Note: the PDK is modified. The flow below ran on ASAP7 with modified .lib files, in which the cells' delays, pin capacitances and power were randomly rescaled. The results are therefore not those of the original ASAP7. The other PDK files (.lef, .gds, wire RC) are unchanged.

--- config.mk ---
export PLATFORM = asap7
export DESIGN_NAME = acquire_q_flat
export DESIGN_NICKNAME = d
export VERILOG_FILES = /design/src/rtl/acquire_q_if.sv /design/src/rtl/acquire_q.sv /design/src/flat_wrapper.sv
export SDC_FILE = /design/constraint.sdc
export NUM_CORES = 1
export LEC_CHECK = 0
export ABC_AREA = 1
export BUFFER_PORTS_ARGS = -buffer_cell BUFx2_ASAP7_75t_R
export CAP_MARGIN = 25
export CELL_PAD_IN_SITES_DETAIL_PLACEMENT = 0
export CELL_PAD_IN_SITES_GLOBAL_PLACEMENT = 1
export CORE_MARGIN = 1
export CORE_UTILIZATION = 48
export CORNER = WC
export DETAILED_ROUTE_END_ITERATION = 10
export PLACE_DENSITY = 0.85
export SYNTH_ARGS = -nofsm -noshare
export SYNTH_HDL_FRONTEND = slang
export SYNTH_SLANG_ARGS = --single-unit
export WC_NLDM_LIB_FILES = /design/modified/asap7sc7p5t_AO_RVT_SS_nldm_211120.lib /design/modified/asap7sc7p5t_INVBUF_RVT_SS_nldm_220122.lib /design/modified/asap7sc7p5t_OA_RVT_SS_nldm_211120.lib /design/modified/asap7sc7p5t_SIMPLE_RVT_SS_nldm_211120.lib /design/modified/asap7sc7p5t_SEQ_RVT_SS_nldm_220123.lib
--- constraint.sdc ---
# times in ps, capacitances in fF
create_clock -name clk -period 790 [get_ports clk]
set_input_delay 79 -clock clk [delete_from_list [all_inputs] [get_ports clk]]
set_output_delay 79 -clock clk [all_outputs]
set_load 5 [all_outputs]
--- src/rtl/acquire_q_if.sv ---
// rtl/acquire_q_if.sv - FPE array request side and data-memory write side of acquire_q
interface acquire_q_if #(
  parameter int DATA_W = 16,
  parameter int LANES  = 8,
  parameter int REG_W  = 8,
  parameter int CPU_W  = 5
);
  logic                     first_ac;
  logic                     spec_en;
  logic [LANES-1:0]         lane_mask;
  logic [REG_W-1:0]         delay_r;
  logic [CPU_W-1:0]         rd1_s;
  logic [DATA_W*LANES-1:0]  fpearray;
  logic [DATA_W*LANES-1:0]  todmem;
  logic [LANES-1:0]         dmemwe;
  logic [REG_W-1:0]         diff;
  logic [CPU_W-1:0]         rdst;
  logic                     done;
  logic                     full;
  logic                     ovf;
  logic [3:0]               stdbg;

  modport master (
    output first_ac, spec_en, lane_mask, delay_r, rd1_s, fpearray,
    input  todmem, dmemwe, diff, rdst, done, full, ovf, stdbg
  );

  modport slave (
    input  first_ac, spec_en, lane_mask, delay_r, rd1_s, fpearray,
    output todmem, dmemwe, diff, rdst, done, full, ovf, stdbg
  );
endinterface

--- src/rtl/acquire_q.sv ---
// rtl/acquire_q.sv - multi-entry speculative store acquisition queue between FPE array and dmem
module acquire_q #(
  parameter int DATA_W   = 16,
  parameter int LANES    = 8,
  parameter int DEPTH    = 4,
  parameter int REG_W    = 8,
  parameter int CPU_W    = 5,
  parameter int DIFF_MAX = 15
) (
  input logic       clk,
  input logic       rst_n,
  acquire_q_if.slave bus
);
  localparam int PW = $clog2(DEPTH);
  localparam int DW = DATA_W * LANES;

  logic [DEPTH-1:0] valid;
  logic [DW-1:0]    data_q [DEPTH];
  logic [LANES-1:0] mask_q [DEPTH];
  logic [CPU_W-1:0] tag_q  [DEPTH];
  logic [DEPTH-1:0] spec_q;
  logic [REG_W-1:0] cnt_q  [DEPTH];
  logic [PW-1:0]    head, tail;
  logic [REG_W-1:0] diff_q;
  logic             ovf_q;

  logic             full, alloc, spec_wr, head_ok, mismatch, chk_wr, retire, fail, sacc, wr_en;
  logic [LANES-1:0] lane_diff, wr_mask;
  logic [REG_W-1:0] diff_nxt, load_val, load_cnt;

  always_comb begin
    full     = &valid;
    alloc    = bus.first_ac & ~full & rst_n;
    spec_wr  = alloc & bus.spec_en;
    head_ok  = valid[head] & (cnt_q[head] == '0);
    lane_diff = '0;
    for (int l = 0; l < LANES; l++)
      lane_diff[l] = bus.fpearray[l*DATA_W +: DATA_W] != data_q[head][l*DATA_W +: DATA_W];
    mismatch = |(lane_diff & mask_q[head]);
    fail     = head_ok & spec_q[head] & mismatch;
    sacc     = head_ok & spec_q[head] & ~mismatch;
    chk_wr   = head_ok & (~spec_q[head] | mismatch);
    // A check that needs the write port yields to a speculative allocation write.
    retire   = head_ok & ~(chk_wr & spec_wr);
    wr_en    = spec_wr | (retire & chk_wr);
    wr_mask  = '0;
    if (spec_wr)
      wr_mask = bus.lane_mask;
    else if (retire & chk_wr)
      wr_mask = mask_q[head];

    diff_nxt = diff_q;
    if (retire & fail & (diff_q > REG_W'(1)))
      diff_nxt = diff_q - REG_W'(1);
    else if (sacc & (diff_q < REG_W'(DIFF_MAX)) &
             (({1'b0, diff_q} + (REG_W+1)'(1)) < {1'b0, bus.delay_r}))
      diff_nxt = diff_q + REG_W'(1);

    // Counter holds cycles remaining after the first one, so a wait of W checks at t+W.
    load_val = bus.spec_en ? diff_q : bus.delay_r;
    load_cnt = (load_val == '0) ? '0 : load_val - REG_W'(1);
  end

  assign bus.todmem = wr_en ? bus.fpearray : '0;
  assign bus.dmemwe = wr_mask;
  assign bus.done   = retire;
  assign bus.rdst   = retire ? tag_q[head] : '0;
  assign bus.diff   = diff_q;
  assign bus.full   = full;
  assign bus.ovf    = ovf_q;
  assign bus.stdbg  = {fail, ovf_q, valid[head] & spec_q[head], |wr_mask};

  always_ff @(posedge clk or negedge rst_n) begin
    if (!rst_n) begin
      valid  <= '0;
      head   <= '0;
      tail   <= '0;
      diff_q <= REG_W'(1);
      ovf_q  <= 1'b0;
      for (int i = 0; i < DEPTH; i++)
        cnt_q[i] <= '0;
    end else begin
      if (bus.first_ac & full)
        ovf_q <= 1'b1;
      diff_q <= diff_nxt;
      if (retire) begin
        valid[head] <= 1'b0;
        head        <= head + PW'(1);
      end
      for (int i = 0; i < DEPTH; i++) begin
        if (alloc && tail == PW'(i))
          cnt_q[i] <= load_cnt;
        else if (valid[i] && cnt_q[i] != '0)
          cnt_q[i] <= cnt_q[i] - REG_W'(1);
      end
      if (alloc) begin
        valid[tail] <= 1'b1;
        tail        <= tail + PW'(1);
      end
    end
  end

  // Payload needs no reset: it is only observed through valid entries.
  always_ff @(posedge clk) begin
    if (alloc) begin
      data_q[tail] <= bus.fpearray;
      mask_q[tail] <= bus.lane_mask;
      tag_q[tail]  <= bus.rd1_s;
      spec_q[tail] <= bus.spec_en;
    end
  end
endmodule

--- src/flat_wrapper.sv ---
// flat-port wrapper written by rule: the top's interface ports become plain ports
module acquire_q_flat 
#(
  parameter int DATA_W   = 16,
  parameter int LANES    = 8,
  parameter int DEPTH    = 4,
  parameter int REG_W    = 8,
  parameter int CPU_W    = 5,
  parameter int DIFF_MAX = 15
)
  (clk, rst_n, bus_first_ac, bus_spec_en, bus_lane_mask, bus_delay_r, bus_rd1_s, bus_fpearray, bus_todmem, bus_dmemwe, bus_diff, bus_rdst, bus_done, bus_full, bus_ovf, bus_stdbg);
  acquire_q_if #(.DATA_W(DATA_W), .LANES(LANES), .REG_W(REG_W), .CPU_W(CPU_W)) bus_i ();
  input logic clk;
  input logic rst_n;
  input wire logic [$bits(bus_i.first_ac)-1:0] bus_first_ac;
  input wire logic [$bits(bus_i.spec_en)-1:0] bus_spec_en;
  input wire logic [$bits(bus_i.lane_mask)-1:0] bus_lane_mask;
  input wire logic [$bits(bus_i.delay_r)-1:0] bus_delay_r;
  input wire logic [$bits(bus_i.rd1_s)-1:0] bus_rd1_s;
  input wire logic [$bits(bus_i.fpearray)-1:0] bus_fpearray;
  output wire logic [$bits(bus_i.todmem)-1:0] bus_todmem;
  output wire logic [$bits(bus_i.dmemwe)-1:0] bus_dmemwe;
  output wire logic [$bits(bus_i.diff)-1:0] bus_diff;
  output wire logic [$bits(bus_i.rdst)-1:0] bus_rdst;
  output wire logic [$bits(bus_i.done)-1:0] bus_done;
  output wire logic [$bits(bus_i.full)-1:0] bus_full;
  output wire logic [$bits(bus_i.ovf)-1:0] bus_ovf;
  output wire logic [$bits(bus_i.stdbg)-1:0] bus_stdbg;
  assign bus_i.first_ac = bus_first_ac;
  assign bus_i.spec_en = bus_spec_en;
  assign bus_i.lane_mask = bus_lane_mask;
  assign bus_i.delay_r = bus_delay_r;
  assign bus_i.rd1_s = bus_rd1_s;
  assign bus_i.fpearray = bus_fpearray;
  assign bus_todmem = bus_i.todmem;
  assign bus_dmemwe = bus_i.dmemwe;
  assign bus_diff = bus_i.diff;
  assign bus_rdst = bus_i.rdst;
  assign bus_done = bus_i.done;
  assign bus_full = bus_i.full;
  assign bus_ovf = bus_i.ovf;
  assign bus_stdbg = bus_i.stdbg;
  acquire_q #(.DATA_W(DATA_W), .LANES(LANES), .DEPTH(DEPTH), .REG_W(REG_W), .CPU_W(CPU_W), .DIFF_MAX(DIFF_MAX)) u_core (.clk(clk), .rst_n(rst_n), .bus(bus_i));
endmodule
--- asap7_excerpts/config.mk ---
# Excerpt of asap7/config.mk
# The design's config.mk overrides what is set with ?=.
export DONT_USE_CELLS          = *x1p*_ASAP7* *xp*_ASAP7*
export DONT_USE_CELLS          += SDF* ICG*
export IO_PLACER_H             ?= M4
export IO_PLACER_V             ?= M5
export MIN_ROUTING_LAYER       ?= M2
export MIN_CLK_ROUTING_LAYER   ?= M4
export MAX_ROUTING_LAYER       ?= M7
--- asap7_excerpts/tech.lef ---
# Excerpt of asap7/lef/asap7_tech_1x_201209.lef
LAYER M1
  TYPE ROUTING ;
  DIRECTION VERTICAL ;
  PITCH 0.036 ;
  WIDTH 0.018 ;
END M1
LAYER M2
  TYPE ROUTING ;
  DIRECTION HORIZONTAL ;
  WIDTH 0.018 ;
  PITCH 0.045 0.036 ;
END M2
LAYER M3
  TYPE ROUTING ;
  DIRECTION VERTICAL ;
  PITCH 0.036 ;
  WIDTH 0.018 ;
END M3
LAYER M4
  TYPE ROUTING ;
  DIRECTION HORIZONTAL ;
  PITCH 0.048 ;
  WIDTH 0.024 ;
END M4
LAYER M5
  TYPE ROUTING ;
  DIRECTION VERTICAL ;
  PITCH 0.048 ;
  WIDTH 0.024 ;
END M5
LAYER M6
  TYPE ROUTING ;
  DIRECTION HORIZONTAL ;
  PITCH 0.064 ;
  WIDTH 0.032 ;
END M6
LAYER M7
  TYPE ROUTING ;
  DIRECTION VERTICAL ;
  PITCH 0.064 ;
  WIDTH 0.032 ;
  TYPE ROUTING ;
  DIRECTION VERTICAL ;
END M7
# Excerpt of asap7/lef/asap7sc7p5t_28_R_1x_220121a.lef
SITE asap7sc7p5t
  CLASS CORE ;
  SIZE 0.054 BY 0.270 ;
END asap7sc7p5t
--- asap7_excerpts/setRC.tcl ---
# Excerpt of asap7/setRC.tcl
# kohm/um and fF/um, for estimates until the routed wires are extracted.
set_layer_rc -layer M2 -resistance 4.62311E-02 -capacitance 1.84542E-01
set_layer_rc -layer M3 -resistance 3.63251E-02 -capacitance 1.53955E-01
set_layer_rc -layer M4 -resistance 2.03083E-02 -capacitance 1.89434E-01
set_layer_rc -layer M5 -resistance 1.93005E-02 -capacitance 1.71593E-01
set_layer_rc -layer M6 -resistance 1.18619E-02 -capacitance 1.76146E-01
set_layer_rc -layer M7 -resistance 1.25311E-02 -capacitance 1.47030E-01
set_wire_rc -signal -resistance 3.23151E-02 -capacitance 1.73323E-01
set_wire_rc -clock -resistance 5.13971E-02 -capacitance 1.44549E-01
--- asap7_excerpts/modified/cells.lib ---
/* modified .lib (not the original values) */
/* Excerpt of the modified library that the flow read. Cells: for some kinds of gate, the type with
   the most instances after synthesis of the first run. Some cells of the worst setup path after
   synthesis of the first run are included. Delay tables are given for some arcs of that path, cut
   to the rows and columns near its slews and loads. The other tables are samples, cut to their
   first index points. Units and nominal conditions, the same in each file, are given once. Other
   cells, attributes and tables are omitted. */
/* /design/modified/asap7sc7p5t_AO_RVT_SS_nldm_211120.lib (modified) */
library (asap7sc7p5t_AO_RVT_SS_nldm_211120) {
  delay_model : table_lookup;
  capacitive_load_unit (1,ff);
  leakage_power_unit : "1pW";
  time_unit : "1ps";
  voltage_unit : "1V";
  input_threshold_pct_fall : 50;
  input_threshold_pct_rise : 50;
  nom_voltage : 0.63;
  output_threshold_pct_fall : 50;
  output_threshold_pct_rise : 50;
  slew_lower_threshold_pct_fall : 10;
  slew_lower_threshold_pct_rise : 10;
  slew_upper_threshold_pct_fall : 90;
  slew_upper_threshold_pct_rise : 90;
  lu_table_template (delay_template_7x7_x1) {
    variable_1 : input_net_transition;
    variable_2 : total_output_net_capacitance;
  }
  power_lut_template (power_template_7x7_x1) {
    variable_1 : input_transition_time;
    variable_2 : total_output_net_capacitance;
  }
  cell (AO21x1_ASAP7_75t_R) {
    area : 0.08748;
    leakage_power () {
      value : 3191.14;
    }
    pin (Y) {
      direction : output;
      function : "(A1 * A2) + (B)";
      internal_power () {
        related_pin : "B";
        when : "(!A1 * !A2)";
        rise_power (power_template_7x7_x1) {
          index_1 ("5, 10, 20");
          index_2 ("0.72, 1.44, 2.88");
          values ( \
            "0.0924755, 0.0955091, 0.0978275", \
            "0.0897968, 0.0929478, 0.0954853", \
            "0.0848717, 0.0876597, 0.0908167" \
          );
        }
      }
    }
    pin (A1) {
      direction : input;
      capacitance : 0.591682;
    }
    pin (A2) {
      direction : input;
      capacitance : 0.60749;
    }
    pin (B) {
      direction : input;
      capacitance : 0.608512;
    }
  }
  cell (AOI21x1_ASAP7_75t_R) {
    area : 0.11664;
    pin (Y) {
      direction : output;
      function : "(!A1 * !B) + (!A2 * !B)";
      timing () {
        related_pin : "A1";
        timing_sense : negative_unate;
        timing_type : combinational;
        cell_fall (delay_template_7x7_x1) {
          index_1 ("20, 40");
          index_2 ("0.72, 1.44");
          values ( \
            "12.4626, 15.045", \
            "16.3866, 19.7749" \
          );
        }
      }
    }
    pin (A1) {
      direction : input;
      capacitance : 1.18387;
    }
    pin (A2) {
      direction : input;
      capacitance : 1.01815;
    }
    pin (B) {
      direction : input;
      capacitance : 1.2263;
    }
  }
}
/* /design/modified/asap7sc7p5t_INVBUF_RVT_SS_nldm_220122.lib (modified) */
library (asap7sc7p5t_INVBUF_RVT_SS_nldm_211120) {
  lu_table_template (delay_template_7x7_x1) {
    variable_1 : input_net_transition;
    variable_2 : total_output_net_capacitance;
  }
  cell (BUFx2_ASAP7_75t_R) {
    area : 0.0729;
    leakage_power () {
      value : 3960.39;
    }
    pin (Y) {
      direction : output;
      function : "A";
    }
    pin (A) {
      direction : input;
      capacitance : 0.582475;
    }
  }
  cell (BUFx3_ASAP7_75t_R) {
    area : 0.08748;
    pin (Y) {
      direction : output;
      function : "A";
      timing () {
        related_pin : "A";
        timing_sense : positive_unate;
        timing_type : combinational;
        cell_rise (delay_template_7x7_x1) {
          index_1 ("20, 40, 80");
          index_2 ("2.88, 5.76, 11.52");
          values ( \
            "25.3192, 30.809, 41.1808", \
            "30.853, 36.318, 46.6825", \
            "38.9362, 44.5457, 54.9894" \
          );
        }
      }
    }
    pin (A) {
      direction : input;
      capacitance : 0.675863;
    }
  }
  cell (INVx1_ASAP7_75t_R) {
    area : 0.04374;
    leakage_power () {
      value : 1697.18;
    }
    pin (Y) {
      direction : output;
      function : "!A";
    }
    pin (A) {
      direction : input;
      capacitance : 0.555615;
    }
  }
  cell (INVx2_ASAP7_75t_R) {
    area : 0.05832;
    pin (Y) {
      direction : output;
      function : "!A";
      timing () {
        related_pin : "A";
        timing_sense : negative_unate;
        timing_type : combinational;
        cell_rise (delay_template_7x7_x1) {
          index_1 ("40, 80");
          index_2 ("2.88, 5.76, 11.52");
          values ( \
            "30.2098, 41.9508, 63.2217", \
            "40.4269, 56.9597, 81.1259" \
          );
        }
      }
    }
    pin (A) {
      direction : input;
      capacitance : 1.06499;
    }
  }
}
/* /design/modified/asap7sc7p5t_OA_RVT_SS_nldm_211120.lib (modified) */
library (asap7sc7p5t_OA_RVT_SS_nldm_211120) {
  lu_table_template (delay_template_7x7_x1) {
    variable_1 : input_net_transition;
    variable_2 : total_output_net_capacitance;
  }
  cell (OA21x2_ASAP7_75t_R) {
    area : 0.10206;
    leakage_power () {
      value : 6413.9;
    }
    pin (Y) {
      direction : output;
      function : "(A1 * B) + (A2 * B)";
      timing () {
        related_pin : "A1";
        timing_sense : positive_unate;
        timing_type : combinational;
        cell_rise (delay_template_7x7_x1) {
          index_1 ("5, 10, 20");
          index_2 ("1.44, 2.88");
          values ( \
            "35.0289, 41.7594", \
            "36.8049, 43.5448", \
            "40.8096, 47.5173" \
          );
        }
      }
    }
    pin (A1) {
      direction : input;
      capacitance : 0.559175;
    }
    pin (A2) {
      direction : input;
      capacitance : 0.591787;
    }
    pin (B) {
      direction : input;
      capacitance : 0.579453;
    }
  }
}
/* /design/modified/asap7sc7p5t_SIMPLE_RVT_SS_nldm_211120.lib (modified) */
library (asap7sc7p5t_SIMPLE_RVT_SS_nldm_211120) {
  lu_table_template (delay_template_7x7_x1) {
    variable_1 : input_net_transition;
    variable_2 : total_output_net_capacitance;
  }
  power_lut_template (power_template_7x7_x1) {
    variable_1 : input_transition_time;
    variable_2 : total_output_net_capacitance;
  }
  cell (AND3x1_ASAP7_75t_R) {
    area : 0.08748;
    leakage_power () {
      value : 1884.75;
    }
    pin (Y) {
      direction : output;
      function : "(A * B * C)";
      timing () {
        related_pin : "A";
        timing_sense : positive_unate;
        timing_type : combinational;
        cell_rise (delay_template_7x7_x1) {
          index_1 ("5, 10, 20");
          index_2 ("0.72, 1.44, 2.88");
          values ( \
            "35.9229, 42.4578, 53.7949", \
            "37.2789, 43.7753, 55.1448", \
            "40.3871, 46.9026, 58.2641" \
          );
        }
      }
    }
    pin (A) {
      direction : input;
      capacitance : 0.471854;
    }
    pin (B) {
      direction : input;
      capacitance : 0.439574;
    }
    pin (C) {
      direction : input;
      capacitance : 0.438895;
    }
  }
  cell (NAND2x1_ASAP7_75t_R) {
    area : 0.08748;
    leakage_power () {
      value : 1723.63;
    }
    pin (Y) {
      direction : output;
      function : "(!A) + (!B)";
      timing () {
        related_pin : "A";
        timing_sense : negative_unate;
        timing_type : combinational;
        cell_rise (delay_template_7x7_x1) {
          index_1 ("10, 20");
          index_2 ("0.72, 1.44, 2.88");
          values ( \
            "12.2307, 15.7551, 22.625", \
            "14.8352, 18.3382, 25.2083" \
          );
        }
      }
    }
    pin (A) {
      direction : input;
      capacitance : 1.14687;
    }
    pin (B) {
      direction : input;
      capacitance : 1.14631;
    }
  }
  cell (NOR2x1_ASAP7_75t_R) {
    area : 0.08748;
    leakage_power () {
      value : 1907.07;
    }
    pin (Y) {
      direction : output;
      function : "(!A * !B)";
      internal_power () {
        related_pin : "B";
        rise_power (power_template_7x7_x1) {
          index_1 ("5, 10");
          index_2 ("0.72, 1.44, 2.88");
          values ( \
            "0.248898, 0.25252, 0.254509", \
            "0.242224, 0.246569, 0.250204" \
          );
        }
      }
    }
    pin (A) {
      direction : input;
      capacitance : 0.78037;
    }
    pin (B) {
      direction : input;
      capacitance : 0.793193;
    }
  }
  cell (NOR2x2_ASAP7_75t_R) {
    area : 0.1458;
    pin (Y) {
      direction : output;
      function : "(!A * !B)";
      timing () {
        related_pin : "B";
        timing_sense : negative_unate;
        timing_type : combinational;
        cell_rise (delay_template_7x7_x1) {
          index_1 ("20, 40, 80");
          index_2 ("2.88, 5.76");
          values ( \
            "17.1842, 24.6548", \
            "21.6614, 29.7159", \
            "27.3463, 38.1655" \
          );
        }
      }
    }
    pin (A) {
      direction : input;
      capacitance : 1.50241;
    }
    pin (B) {
      direction : input;
      capacitance : 1.59959;
    }
  }
  cell (OR2x2_ASAP7_75t_R) {
    area : 0.08748;
    leakage_power () {
      value : 2268.58;
    }
    pin (Y) {
      direction : output;
      function : "(A) + (B)";
      timing () {
        related_pin : "A";
        timing_sense : positive_unate;
        timing_type : combinational;
        cell_rise (delay_template_7x7_x1) {
          index_1 ("5, 10, 20");
          index_2 ("1.44, 2.88");
          values ( \
            "20.9387, 25.1978", \
            "22.4502, 26.7053", \
            "25.3142, 29.5583" \
          );
        }
      }
    }
    pin (A) {
      direction : input;
      capacitance : 0.430461;
    }
    pin (B) {
      direction : input;
      capacitance : 0.443007;
    }
  }
  cell (TIEHIx1_ASAP7_75t_R) {
    area : 0.04374;
    leakage_power () {
      value : 2.05391;
    }
    pin (H) {
      direction : output;
      function : "1";
    }
  }
  cell (XOR2x2_ASAP7_75t_R) {
    area : 0.16038;
    leakage_power () {
      value : 6352.65;
    }
    pin (Y) {
      direction : output;
      function : "(A * !B) + (!A * B)";
      timing () {
        related_pin : "A";
        timing_sense : positive_unate;
        timing_type : combinational;
        when : "!B";
        cell_rise (delay_template_7x7_x1) {
          index_1 ("5, 10, 20");
          index_2 ("1.44, 2.88, 5.76");
          values ( \
            "32.3966, 38.3846, 48.7019", \
            "33.8251, 39.8003, 50.1103", \
            "36.2859, 42.2609, 52.5543" \
          );
        }
      }
    }
    pin (A) {
      direction : input;
      capacitance : 1.07601;
    }
    pin (B) {
      direction : input;
      capacitance : 1.14447;
    }
  }
}
/* /design/modified/asap7sc7p5t_SEQ_RVT_SS_nldm_220123.lib (modified) */
library (asap7sc7p5t_SEQ_RVT_SS_nldm_220123) {
  lu_table_template (delay_template_7x7) {
    variable_1 : input_net_transition;
    variable_2 : total_output_net_capacitance;
  }
  power_lut_template (passive_power_template_7x1) {
    variable_1 : input_transition_time;
  }
  cell (DFFASRHQNx1_ASAP7_75t_R) {
    area : 0.37908;
    pin (QN) {
      direction : output;
      function : "IQN";
      timing () {
        related_pin : "CLK";
        timing_sense : non_unate;
        timing_type : rising_edge;
        cell_fall (delay_template_7x7) {
          index_1 ("5, 10");
          index_2 ("0.72, 1.44, 2.88");
          values ( \
            "69.097, 77.1406, 89.3488", \
            "70.6726, 78.7344, 90.945" \
          );
        }
      }
    }
    pin (CLK) {
      direction : input;
      capacitance : 0.47304;
    }
    pin (D) {
      direction : input;
      capacitance : 0.575314;
    }
    pin (RESETN) {
      direction : input;
      capacitance : 0.767387;
    }
    pin (SETN) {
      direction : input;
      capacitance : 1.11879;
    }
    ff (IQN,IQNN) {
      clear : "!SETN";
      clocked_on : "CLK";
      next_state : "!D";
      preset : "!RESETN";
    }
  }
  cell (DFFHQNx1_ASAP7_75t_R) {
    area : 0.2916;
    leakage_power () {
      value : 5194.6;
    }
    pin (QN) {
      direction : output;
      function : "IQN";
    }
    pin (CLK) {
      direction : input;
      capacitance : 0.486835;
      internal_power () {
        when : "(!D * !QN)";
        fall_power (passive_power_template_7x1) {
          index_1 ("5, 10");
          values ( \
            "0.640849, 0.637863" \
          );
        }
      }
    }
    pin (D) {
      direction : input;
      capacitance : 0.571951;
    }
    ff (IQN,IQNN) {
      clocked_on : "CLK";
      next_state : "!D";
    }
  }
}
The following results are with the modified .lib, not the original.
# ---- Word level (Yosys, flattened, before mapping)
# Memory sizes are Yosys's and may differ from the RTL's.
# Cells that the tools add are included.
dict set report op_classes {
  mux 32
  n_reduce_logical 25
  bitwise_logic 28
  n_eq_ne 11
  addsub 10
  n_lt_le_gt_ge 8
}
# cell count
set ops {}
lappend ops {{$mux 128} 1}
lappend ops {{$mux 8} 16}
lappend ops {{$ne 16x16->1} 8}
lappend ops {{$sub 8x1->8 const B} 6}
lappend ops {{$reduce_bool 8->1} 4}
lappend ops {{$and 1x1->1} 17}
lappend ops {{$bmux 8 s2} 1}
lappend ops {{$logic_not 8->1} 2}
lappend ops {{$reduce_or 8->1} 2}
lappend ops {{$logic_and 1x1->1} 10}
lappend ops {{$reduce_bool 2->1} 5}
lappend ops {{$add 8x1->9 const B} 1}
lappend ops {{$lt 9x8->1} 1}
lappend ops {{$add 8x1->8 const B} 1}
lappend ops {{$and 8x8->8} 1}
lappend ops {{$gt 8x1->1 const B} 1}
lappend ops {{$lt 8x4->1 const B} 1}
lappend ops {{$mux 4} 2}
lappend ops {{$lt 2x3->1 const B} 2}
lappend ops {{$mux 1} 6}
lappend ops {{$mux 5} 1}
lappend ops {{$add 2x1->2 const B} 2}
lappend ops {{$and 4x4->4} 1}
lappend ops {{$bmux 1 s2} 2}
lappend ops {{other kinds (13)} 20}
dict set report word_totals {
  register_bits 53
  out_inout_bits 156
  memories 3
  elab_cells 127
  ram_bits 564
  inputBits 153
}
# memory words width read_ports rd_ports_with_merged_regs write_ports line_no
set mem_list {}
lappend mem_list {u_core.data_q 4 128 1 0 1 acquire_q.sv:18} ;# logic [DW-1:0] data_q [DEPTH];
lappend mem_list {u_core.mask_q 4 8 1 0 1 acquire_q.sv:19} ;# logic [LANES-1:0] mask_q [DEPTH];
lappend mem_list {u_core.tag_q 4 5 1 0 1 acquire_q.sv:20} ;# logic [CPU_W-1:0] tag_q [DEPTH];

# ---- Depth between registers and ports, before layout
# Gate-level depths: netlist of the first run.
dict set report logic_depth {
  word_depth 14
  ltp_mapped 21
  depth_no_buf 19
}

# ---- Worst setup path before layout of the first run
# OpenSTA, ideal clock, no wires.
dict set report synth_path {
  path_type {register to output}
  from {register u_core.head[0]}
  to {output bus_todmem[107]}
  n_path_buf 4
  slack_ps 114.6
  t_arrival_ps 596.4
  required_time_ps 711.0
  path_stages_with_launch 20
  path_cell_list {DFFASRHQNx1 > INVx2 > BUFx3 > NOR2x2 > BUFx3 > AOI21x1 > AOI21x1 > NOR2x1 > NOR2x1 > NAND2x1 > NOR2x1 > AOI21x1 > NOR2x1 > NAND2x1 > NOR2x2 > AOI21x1 > NOR2x2 > BUFx3 > BUFx6f > NOR2x2}
}
dict set report synth_via {
  elab_chain_len 13
  elab_cells_between_ends 31
  classes_between {eq/ne (8); mux (8); bitwise (11); reduce/logical (2); memory (2)}
}
# item line_no
set synth_lines {}
lappend synth_lines {{from (decl)} acquire_q.sv:23} ;# logic [PW-1:0] head, tail;
lappend synth_lines {{from (signal assigned)} acquire_q.sv:88} ;# head <= head + PW'(1);
lappend synth_lines {{branches (longest 10 deep; another with $mem_v2 4x128)} n/a}
lappend synth_lines {{$and 1x1->1 *} acquire_q.sv:45} ;# wr_en = spec_wr | (retire & chk_wr);
lappend synth_lines {{$or 1x1->1 *} acquire_q.sv:45}
lappend synth_lines {{$mux 128 *} acquire_q.sv:64} ;# assign bus.todmem = wr_en ? bus.fpearray : '0;
lappend synth_lines {{to (decl)} flat_wrapper.sv:21} ;# output wire logic [$bits(bus_i.todmem)-1:0] bus_todmem;
# Every way passes the cells marked *. The select of a mux whose other input is x is not followed.

# ---- Worst setup path after layout of the first run
dict set report layout_path {
  from {register u_core.head[1]}
  to {output bus_todmem[127]}
}
# Same word-level chain as after synthesis.

# ---- The excerpt's cells in the synthesized netlist of the first run
# cell_type count total_area_um2
set synth_cell_usage {}
lappend synth_cell_usage {NOR2x1 1189 104.014}
lappend synth_cell_usage {AO21x1 634 55.462}
lappend synth_cell_usage {DFFHQNx1 568 165.629}
lappend synth_cell_usage {INVx1 482 21.083}
lappend synth_cell_usage {NAND2x1 360 31.493}
lappend synth_cell_usage {AOI21x1 357 41.640}
lappend synth_cell_usage {OR2x2 235 20.558}
lappend synth_cell_usage {BUFx2 192 13.997}
lappend synth_cell_usage {NOR2x2 123 17.933}
lappend synth_cell_usage {BUFx3 57 4.986}
lappend synth_cell_usage {DFFASRHQNx1 49 18.575}
lappend synth_cell_usage {OA21x2 25 2.552}
lappend synth_cell_usage {AND3x1 25 2.187}
lappend synth_cell_usage {XOR2x2 23 3.689}
lappend synth_cell_usage {INVx2 2 0.117}
lappend synth_cell_usage {TIEHIx1 1 0.044}
lappend synth_cell_usage {{types not in the excerpt (20)} 367 54.660}
lappend synth_cell_usage {{all cells} 4689 558.618}

# ---- Worst setup path after synthesis of the first run, arc by arc
# OpenSTA, ideal clock, no wires.
dict set report synth_path_start {
  path_type {register to output}
  launch_clk_at_ps 0.0
}
# cell_type pins edges input_slew_ps load_fF arc_delay_ps out_arrival_ps
set synth_arcs {}
lappend synth_arcs {DFFASRHQNx1 {CLK -> QN} {rise -> fall} 0.0 2.35 83.3 83.3}
lappend synth_arcs {INVx2 {A -> Y} {fall -> rise} 46.9 3.05 32.7 115.9}
lappend synth_arcs {BUFx3 {A -> Y} {rise -> rise} 38.6 9.95 43.5 159.4}
lappend synth_arcs {NOR2x2 {B -> Y} {rise -> fall} 43.5 9.65 35.9 195.3}
lappend synth_arcs {BUFx3 {A -> Y} {fall -> fall} 45.1 10.16 45.2 240.5}
lappend synth_arcs {AOI21x1 {A2 -> Y} {fall -> rise} 33.5 1.17 19.3 259.9}
lappend synth_arcs {AOI21x1 {A1 -> Y} {rise -> fall} 24.3 0.79 13.6 273.4}
lappend synth_arcs {NOR2x1 {B -> Y} {fall -> rise} 17.2 0.79 12.9 286.4}
lappend synth_arcs {NOR2x1 {B -> Y} {rise -> fall} 16.1 1.11 12.9 299.2}
lappend synth_arcs {NAND2x1 {A -> Y} {fall -> rise} 15.7 0.79 14.1 313.3}
lappend synth_arcs {NOR2x1 {B -> Y} {rise -> fall} 16.5 1.18 13.3 326.6}
lappend synth_arcs {AOI21x1 {A1 -> Y} {fall -> rise} 16.4 0.76 13.6 340.3}
lappend synth_arcs {NOR2x1 {A -> Y} {rise -> fall} 18.5 1.11 15.1 355.3}
lappend synth_arcs {NAND2x1 {A -> Y} {fall -> rise} 16.1 1.60 18.1 373.4}
lappend synth_arcs {NOR2x2 {B -> Y} {rise -> fall} 24.6 9.28 29.6 403.0}
lappend synth_arcs {AOI21x1 {A2 -> Y} {fall -> rise} 43.7 9.74 64.1 467.1}
lappend synth_arcs {NOR2x2 {B -> Y} {rise -> fall} 114.4 1.96 28.5 495.6}
lappend synth_arcs {BUFx3 {A -> Y} {fall -> fall} 28.9 8.91 39.1 534.7}
lappend synth_arcs {BUFx6f {A -> Y} {fall -> fall} 30.0 15.98 37.0 571.8}
lappend synth_arcs {NOR2x2 {B -> Y} {fall -> rise} 27.8 5.00 24.6 596.4}
dict set report synth_path_end {
  t_arrival_ps 596.4
  required_time_ps 711.0
  slack_ps 114.6
}

The following results are with the modified .lib, not the original.
==> results of run 1 <==
## kinds of logic after synthesis
kind of cell           share of synthesized area
flip-flops                                 0.330
buffers and inverters                     0.0814
AND/OR/NAND/NOR                            0.388
other                                  0.0000783
XOR/XNOR                                 0.00660
AO/OA/AOI/OAI                              0.194
## worst register-to-register path, stage delays in order (launching register included)
cell,delay (ps)
DFFASRHQNx1,98
BUFx6f,41
BUFx6f,33
BUFx6f,26
BUFx16f,34
OR2x2,31
AOI21x1,18
INVx1,25
AOI21x1,16
NOR2x1,16
NOR2x1,15
NAND2x1,11
NOR2x1,13
AOI21x1,14
NOR2x2,22
NAND2x2,18
NOR2x2,19
BUFx3,26
BUFx2,42
AOI21x1,37
NOR2x1,39
NOR2x1,28
INVx1,42
AO21x1,30
## synthesized netlist by cell type (all sizes together)
master	count	share of area
TIEHI	1	0.000078
NAND2	361	0.057
OA21	25	0.0046
AO221	9	0.0023
OR2	235	0.037
INV	484	0.038
DFFASRHQN	49	0.033
OA211	5	0.0010
NOR3	227	0.065
AND3	25	0.0039
NAND3	1	0.00029
AOI221	2	0.00073
AO21	634	0.099
DFFHQN	568	0.30
AND4	2	0.00037
AOI21	357	0.075
BUF	280	0.043
XOR2	23	0.0066
AND2	16	0.0025
NOR2	1312	0.22
AO22	1	0.00023
OAI21	7	0.0015
OA22	12	0.0031
OR4	2	0.00037
OR3	25	0.0039
AO32	4	0.00084
AOI22	2	0.00052
OAI22	20	0.0052
## per-layer routing
metal  vias up  wire length, um
M7           -                0
M6           0                3
M5           2              276
M4         253              919
M3        1621             5800
M2       20600             5000
M1       15500                -
## worst max path at each step
stage                        start              end  slack (ps)  depth (start not counted)
floorplan           u_core.head[0]  bus_todmem[107]         115                         19
global placement    u_core.head[0]   bus_todmem[96]          33                         21
detailed placement  u_core.head[1]   bus_todmem[86]          18                         20
CTS                 u_core.head[0]   bus_todmem[37]         -48                         20
global route        u_core.head[1]   bus_todmem[48]         -82                         21
finish              u_core.head[1]  bus_todmem[127]         -50                         21
## what timing repair did
action	4_1_cts	5_1_grt
setup buffers	20	24
endpoints found under the setup margin	144	144
endpoints found under the hold margin	572	0
resized for setup	271	165
hold buffers	146	0
cloned	12	14
pin swaps	18	26
## power by group through the flow
stage | logic, mW | clock network, mW | registers (mW)
global placement | 3.30 | 0 | 2.34
floorplan | 3.03 | 0 | 2.31
CTS | 3.57 | 0.674 | 2.31
global route | 3.90 | 0.695 | 2.34
finish | 3.74 | 0.668 | 2.31
detailed placement | 3.33 | 0 | 2.34
## sequential cells by signal, indices dropped and copies added, names as in the netlist
signal	count
u_core.spec_q	4
u_core.bus.ovf	1
u_core.cnt_q	32
u_core.head	2
u_core.tag_q	20
u_core.valid	4
u_core.tail	2
u_core.data_q	512
u_core.mask_q	32
u_core.bus.diff	8
## through the flow
stage	util	area, sq um
2_1_floorplan	-	561
3_3_place_gp	0.500	579
3_5_place_dp	0.500	579
4_1_cts	0.532	617
5_1_grt	0.541	627
6_report	0.541	627
## area by class of cell
type | instances | area [sq um] | area share
multi-input combinational | 3307 | 330 | 0.526
sequential | 617 | 184 | 0.294
timing repair buffer | 614 | 65.5 | 0.104
inverter | 484 | 21.6 | 0.0344
clock buffer | 48 | 13.2 | 0.0211
tap | 316 | 9.21 | 0.0147
tie | 49 | 2.14 | 0.00342
clock inverter | 13 | 1.49 | 0.00237
==> metrics.txt, run 1 <==
setup tns final -4910 ps; clock tree sinks 617; input/output buffers 308; Wirelength per Cell 2.20 um; Root Driver BUFx8; Post-DP HPWL 7910 um; sequential power share 0.344; total power 6.72 mW; Hold Slack 14.1 ps; Max stage delay cell, worst path DFFASRHQNx1; Post-DRT Antenna Nets 0; Die Ht 36.1 um; Req. time, crit path 711 ps; crit path launch type flip-flop; final worst slack -49.6 ps; TritonCTS clock tree done; post-synthesis sequential area ratio 0.330; Gate power share 0.556; final worst path period share 1.06; M4 usage 0.0191; cells after synthesis 4689; Area Growth Syn to Fin 12.3%; Ys Warns 1; M3 Usage GRT 0.221; H-tree depth 2; hold path depth 3; gr busiest metal M2; DIE AREA 1300 sq um; commonest non-fill, non-tap cells in the layout 1184 x NOR2x1, 634 x AO21x1, 568 x DFFHQNx1; most common cell after layout, fill and taps aside NOR2x1; drt drc 0; Worst-path clk slew 22 ps; Worst Reg-to-Reg Cells 23; total iterations of the first detailed-routing run 5; Initial DRC Count 668; status complete, but fails checks; worst hold path type in2reg; first-pass GRT wire length 18200 um; CP Capture Type output port; reg2reg end u_core.bus.diff[1]; CP delay by family, top simple AND/OR/NAND/NOR gates; violated checks slew limit, setup timing; vias in the first global route 34.7k; fin. max-slew vios 66; critical path class reg2out; R2R setup slack 69 ps; Netlist cell types 36; P_int 4.38 mW; RSZ-0062 raised after global routing true; hold_sp bus_rd1_s[0]; Non-Filler Instances 5448; Fillers 5935; sw frac 0.347; pin count of the biggest net entering global routing 117; Slew HR -0.0921; Ports 309; clock skew 13.9 ps; fin nets 5262; Cell Pwr Density 10700 nW/um^2; Hold Fails Final Rpt 0; Cell Area, Synth 559 sq um; Core Box Area 1160 sq um; syn avg cell area 0.119 sq um; CP max stage delay 82 ps; Clock power frac 0.099; leakage power 12800 nW; diodes inserted 0; Clock Tree Buf Depth 3; WHS Endpoint u_core.tag_q[1][0]; grt total ovfl 0; Placed Cells 5171; row count 126; most frequent CP cell NOR2x1; via count 38.0k; worst skew pair latency 121 ps; Vias/cell 6.98; share of layout cells above drive strength 1 0.222; min Tclk post-route 840 ps; Routability Congestion 0.548; Die X 36.1 um; M2 GRT Util 0.263; critical path peak fanout 61; Worst-Margin Slew 349 ps; Setup WS pre-CTS 17.8 ps; endpoints failing setup 139; fmax 1.19 GHz; FF+latch count, synth 617; CP Cell Sequence BUFx6f, BUFx6f, BUFx16f, OR3x1, NAND2x1, NOR3x1, NOR2x1, NOR2x1, NAND2x1, NOR2x1, AOI21x1, NOR2x2, NAND2x2, NOR2x2, AOI21x1, NOR2x2, BUFx12f, BUFx6f, BUFx16f, NOR2x1, BUFx3; CTS buffer count 36; WP buf/inv 7; Crit path arrival time 761 ps; Sw Pwr 2.33 mW; global-route total usage across every layer 0.107; Routed WL 12000 um; Max Cap Viol 0; Starting Density 0.482; Worst R2R Start u_core.head[0]; peak supply drop 4.83 mV
(Power assumes the default switching activity.)
==> run 2: changes to the inputs <==
--- a/config.mk
+++ b/config.mk
@@ -5,7 +5,6 @@
 export SDC_FILE = /design/constraint.sdc
 export NUM_CORES = 1
 export LEC_CHECK = 0
-export ABC_AREA = 1
 export BUFFER_PORTS_ARGS = -buffer_cell BUFx2_ASAP7_75t_R
 export CAP_MARGIN = 25
 export CELL_PAD_IN_SITES_DETAIL_PLACEMENT = 0
The following results are with the modified .lib, not the original.
==> metrics.txt, run 2 <==
violated checks setup timing; leakage power 16300 nW; Die Ht 33.6 um; final worst slack -140 ps; Crit path arrival time 851 ps; CTS buffer count 34; Hold Fails Final Rpt 0; Die X 33.6 um; Largest regs u_core.data_q x512, u_core.cnt_q x32, u_core.mask_q x32; Post-DRT Antenna Nets 0; critical path peak fanout 9; Root Driver BUFx8; final core occ 0.555; vias in the first global route 29.8k; peak supply drop 1.64 mV; Simple-Gate Fraction of Synth Area 0.249; endpoints failing setup 144; max reg flops 512; clock tree sinks 617; DIE AREA 1130 sq um; adder-cell area share of the yosys netlist 0.000549; most used flip-flop cell after synthesis DFFHQNx1; Initial DRC Count 688; grt total ovfl 0; Vias/cell 7.43; Wirelength per Cell 2.36 um; row count 116; input/output buffers 308; commonest non-fill, non-tap cells in the layout 793 x AO21x1, 568 x DFFHQNx1, 427 x NOR2x1; crit path launch type flip-flop; cells after synthesis 3708; Max Cap Viol 0; TritonCTS clock tree done; Cell Pwr Density 3170 nW/um^2; Area Growth Syn to Fin 14.6%; post-synthesis sequential area ratio 0.385; XOR/XNOR share of the synthesized area 0.0677; fin. max-slew vios 0; Clock Tree Buf Depth 3; Ys Warns 1; Hold Slack 5.73 ps; critical path class reg2out; top-count cell post-synth AO21x1; post-synthesis async set-or-reset flop share 0.0794; Starting Density 0.484; total power 1.74 mW; pin count of the biggest net entering global routing 193; most common cell after layout, fill and taps aside AO21x1; final worst path period share 1.18; Compound-Gate Fraction of Synth Area 0.236; CP Capture Type output port; Slew HR 0.0512; Netlist cell types 37; via count 33.2k; clock skew 14.2 ps; H-tree depth 2; Routed WL 10600 um; first-pass GRT wire length 15900 um; ranking of synthesized cells by area DFFHQNx1 35%, AO21x1 15%, NOR2x1 7.8%; Worst-path clk slew 22 ps; Worst-Margin Slew 304 ps; fin nets 4305; area fraction of the dominant cell type after synthesis 0.346; total iterations of the first detailed-routing run 4; worst hold path type in2reg; syn avg cell area 0.129 sq um; drt drc 0; share of layout cells above drive strength 1 0.398; status complete, but fails checks; Ports 309; fmax 1.08 GHz; Post-DP HPWL 7140 um; Top reg by flops u_core.data_q; Cell Area, Synth 478 sq um; global-route total usage across every layer 0.109; dominant cell type by area after synthesis DFFHQNx1; min Tclk post-route 930 ps; commonest cells in the netlist 795 x AO21x1, 568 x DFFHQNx1, 427 x NOR2x1; main combinational cell family by area after synthesis simple AND/OR/NAND/NOR gates; worst skew pair latency 114 ps; Routability Congestion 0.566; FF+latch count, synth 617; diodes inserted 0; Req. time, crit path 711 ps; RSZ-0062 raised after global routing true; Core Box Area 988 sq um
## run 2: what timing repair did
action	4_1_cts	5_1_grt
endpoints found under the hold margin	146	23
hold buffers	64	13
endpoints found under the setup margin	144	144
gates resized for setup	280	144
cloned	7	1
pin swaps	4	7
setup buffers	3	0
## run 2: layer usage
layer	up-vias	GRT usage	wire [um]
M1	13000	-	-
M7	-	0	0
M3	1602	0.217	4930
M2	18300	0.276	4420
M4	245	0.0225	960
M5	0	0.0183	244
M6	0	0	0
## run 2: per-stage QoR
stage	setup WS (ps)	TNS, ps	instance area (sq um)	cells
2_1_floorplan	2.40	0	481	3756
3_3_place_gp	-33.7	-2994	514	4317
3_5_place_dp	-41.0	-3820	514	4317
4_1_cts	-133	-17999	541	4451
5_1_grt	-165	-21869	548	4467
6_report	-140	-17846	548	4467
## run 2: worst max-delay path, stage by stage, from the launching register on
cell,delay (ps)
DFFASRHQNx1,76
BUFx6f,30
BUFx12f,26
BUFx12f,29
NAND2x1,10
OA211x2,60
INVx1,18
OA21x2,43
XNOR2x2,54
OR4x1,54
OA31x2,55
OR4x1,51
OR3x1,43
AO21x2,42
BUFx12f,28
BUFx12f,30
AND2x4,36
BUFx6f,24
## run 2: area by class of cell
class,count,area (sq um)
clock inverter,17,1.62
clock buffer,43,12.1
fill,4995,439
timing repair buffer,629,64.9
inverter,202,9.08
tie,49,2.14
sequential,617,184
tap,291,8.49
multi-input combinational,2619,266
## run 2: power by group
part	switching, mW	internal [mW]	total [mW]	leakage [nW]
combinational	0.0381	0.0436	0.0943	12600
clock	0.273	0.353	0.627	589
sequential	0.00000000000000000136	1.01	1.02	3140
## run 2: final timing paths
kind	slack (ps)	endpoint	depth (start not counted)	from
min in group asynchronous	17	u_core.cnt_q[12]	3	rst_n
max reg2reg	37	u_core.bus.diff[0]	16	u_core.head[0]
min reg2reg	83	u_core.data_q[0][35]	2	u_core.data_q[0][35]
min	6	u_core.data_q[2][75]	2	bus_fpearray[75]
max	-140	bus_todmem[73]	17	u_core.head[0]
max in group asynchronous	631	u_core.bus.diff[0]	3	rst_n
## run 2: kinds of logic (layout without fill, tap and decap cells)
family / count (synthesis) / count (layout)
compound gates: 1139 / 1139
simple gates: 1276 / 1276
fa+ha+maj: 2 / 2
flops: 617 / 617
buf+inv: 471 / 891
other cells: 1 / 49
xor+xnor: 202 / 202
==> run 3: changes to the inputs <==
--- a/config.mk
+++ b/config.mk
@@ -5,9 +5,10 @@
 export SDC_FILE = /design/constraint.sdc
 export NUM_CORES = 1
 export LEC_CHECK = 0
+export ABC_CLOCK_PERIOD_IN_PS = 790
 export BUFFER_PORTS_ARGS = -buffer_cell BUFx2_ASAP7_75t_R
 export CAP_MARGIN = 25
-export CELL_PAD_IN_SITES_DETAIL_PLACEMENT = 0
+export CELL_PAD_IN_SITES_DETAIL_PLACEMENT = 1
 export CELL_PAD_IN_SITES_GLOBAL_PLACEMENT = 1
 export CORE_MARGIN = 1
 export CORE_UTILIZATION = 48
The following results are with the modified .lib, not the original.
==> metrics.txt, run 3 (synthesis results as in run 2) <==
status complete, but fails checks; violated checks slew limit, setup timing; TritonCTS clock tree done; CP Capture Type output port; sw frac 0.180; Area Growth Syn to Fin 14.0%; Starting Density 0.484; Req. time, crit path 711 ps; share of layout cells above drive strength 1 0.401; final worst slack -147 ps; Vias/cell 7.63; DIE AREA 1130 sq um; Clock power frac 0.365; R2R setup slack -1 ps; Largest regs u_core.data_q x512, u_core.cnt_q x32, u_core.mask_q x32; global-route total usage across every layer 0.120; total iterations of the first detailed-routing run 4; commonest non-fill, non-tap cells in the layout 793 x AO21x1, 568 x DFFHQNx1, 427 x NOR2x1; Worst-path clk slew 24 ps; Wirelength per Cell 2.61 um; Max stage delay cell, worst path DFFASRHQNx1; Die Ht 33.6 um; reg2reg end u_core.bus.diff[0]; P_int 1.42 mW; RSZ-0062 raised after global routing true; grt total ovfl 0; input/output buffers 308; CP Cell Sequence BUFx6f, INVx6, BUFx6f, OA211x2, AO21x1, XNOR2x2, AND2x2, AND5x1, AOI21x1, OR4x1, OR3x1, AO21x2, BUFx6f, BUFx6f, AND2x4, BUFx2; row count 116; Routed WL 11700 um; Root Driver BUFx8; Placed Cells 4317; first-pass GRT wire length 17400 um; crit path launch type flip-flop; via count 34.2k; Post-DRT Antenna Nets 0; WP buf/inv 6; Slew HR -0.158; endpoints failing setup 145; fin nets 4320; Crit path depth 16; worst hold path type in2reg; most frequent CP cell BUFx6f; most common cell after layout, fill and taps aside AO21x1; clock tree sinks 617; Die X 33.6 um; hold_sp bus_fpearray[4]; Worst-Margin Slew 371 ps; critical path peak fanout 15; Sw Pwr 0.315 mW; final core occ 0.552; fin. max-slew vios 87; H-tree depth 2; min Tclk post-route 937 ps; Hold Fails Final Rpt 0; Core Box Area 988 sq um; hold path depth 2; Cell Pwr Density 3210 nW/um^2; Crit path arrival time 858 ps; fmax 1.07 GHz; Clock Tree Buf Depth 3; Initial DRC Count 704; leakage power 15900 nW; CP max stage delay 82 ps; WHS Endpoint u_core.data_q[2][4]; worst skew pair latency 115 ps; drt drc 0; Post-DP HPWL 7750 um; Max Cap Viol 0; pin count of the biggest net entering global routing 193; final worst path period share 1.19; Top reg by flops u_core.data_q; clock skew 15.4 ps; Non-Filler Instances 4482; Ports 309; sequential power share 0.581; critical path class reg2out; peak supply drop 2.22 mV; CP delay by family, top simple AND/OR/NAND/NOR gates; Worst R2R Start u_core.head[0]; max reg flops 512; Gate power share 0.054; CTS buffer count 35; Routability Congestion 0.566; Worst Reg-to-Reg Cells 18; diodes inserted 0; vias in the first global route 32.3k
run 3: through the flow:
stage                     worst slack [ps]  hold WS [ps]  setup TNS [ps]  total power [mW]  area, sq um
after global placement               -33.7          82.4           -2994              1.13          514
final                                 -147          3.85          -19144              1.75          545
after detailed placement             -42.3          82.4           -4116              1.13          514
after CTS                             -146         0.162          -19566              1.75          538
after floorplan                       2.40          42.2               0              1.09          481
after global routing                  -172         -2.20          -23115              1.78          545
run 3: per-layer routing:
layer | up-vias | routed length [um] | global-route usage | part of all wire
M1 | 13100 | - | - | -
M2 | 19300 | 4640 | 0.288 | 0.40
M3 | 1621 | 5750 | 0.252 | 0.49
M4 | 235 | 1030 | 0.0219 | 0.088
M5 | 2 | 255 | 0.0172 | 0.022
M6 | 0 | 0 | 0 | 0
M7 | - | 0 | 0 | 0
run 3: timing repair:
item,in CTS,in global routing
endpoints found under the setup margin,144,150
gates resized for setup,105,171
pin swaps,7,7
hold endpoints to repair,124,28
gates cloned,12,5
setup buffers,12,3
hold buffers,56,15
run 3: worst max-delay path by stage:
stage                         from             end
floorplan           u_core.head[0]    bus_stdbg[0]
global placement    u_core.head[0]  bus_todmem[76]
detailed placement  u_core.head[0]  bus_todmem[76]
CTS                 u_core.head[0]  bus_todmem[19]
global route        u_core.head[0]    bus_stdbg[0]
finish              u_core.head[1]  bus_todmem[48]
run 3: power groups by stage:
stage | Combinational, mW | Clock, mW | Sequential [mW]
floorplan | 0.0472 | 0 | 1.05
global placement | 0.0854 | 0 | 1.05
detailed placement | 0.0858 | 0 | 1.05
CTS | 0.0917 | 0.641 | 1.02
global route | 0.0972 | 0.664 | 1.01
finish | 0.0940 | 0.639 | 1.02
run 3: layout make-up:
cell class	count	area, sq um
inverters	202	9.05
clock inverters	17	1.44
well taps	291	8.49
repair buffers	643	62.2
tie cells	49	2.14
clock buffers	44	12.4
fillers	6803	442
multi-input cells	2619	266
flip-flops and latches	617	184
run 3: worst register-to-register path, stage by stage (launching register included):
cell and delay (ps):
DFFASRHQNx1 74, BUFx3 35, BUFx4f 28, BUFx12f 27
BUFx4f 33, AND2x2 38, AO21x1 27, OA21x2 46
BUFx2 27, XOR2x2 47, AND4x1 56, AO31x2 31
AND4x2 75, BUFx3 30, BUFx3 20, BUFx2 28
AND4x1 64, AOI21x1 25, XNOR2x2 49
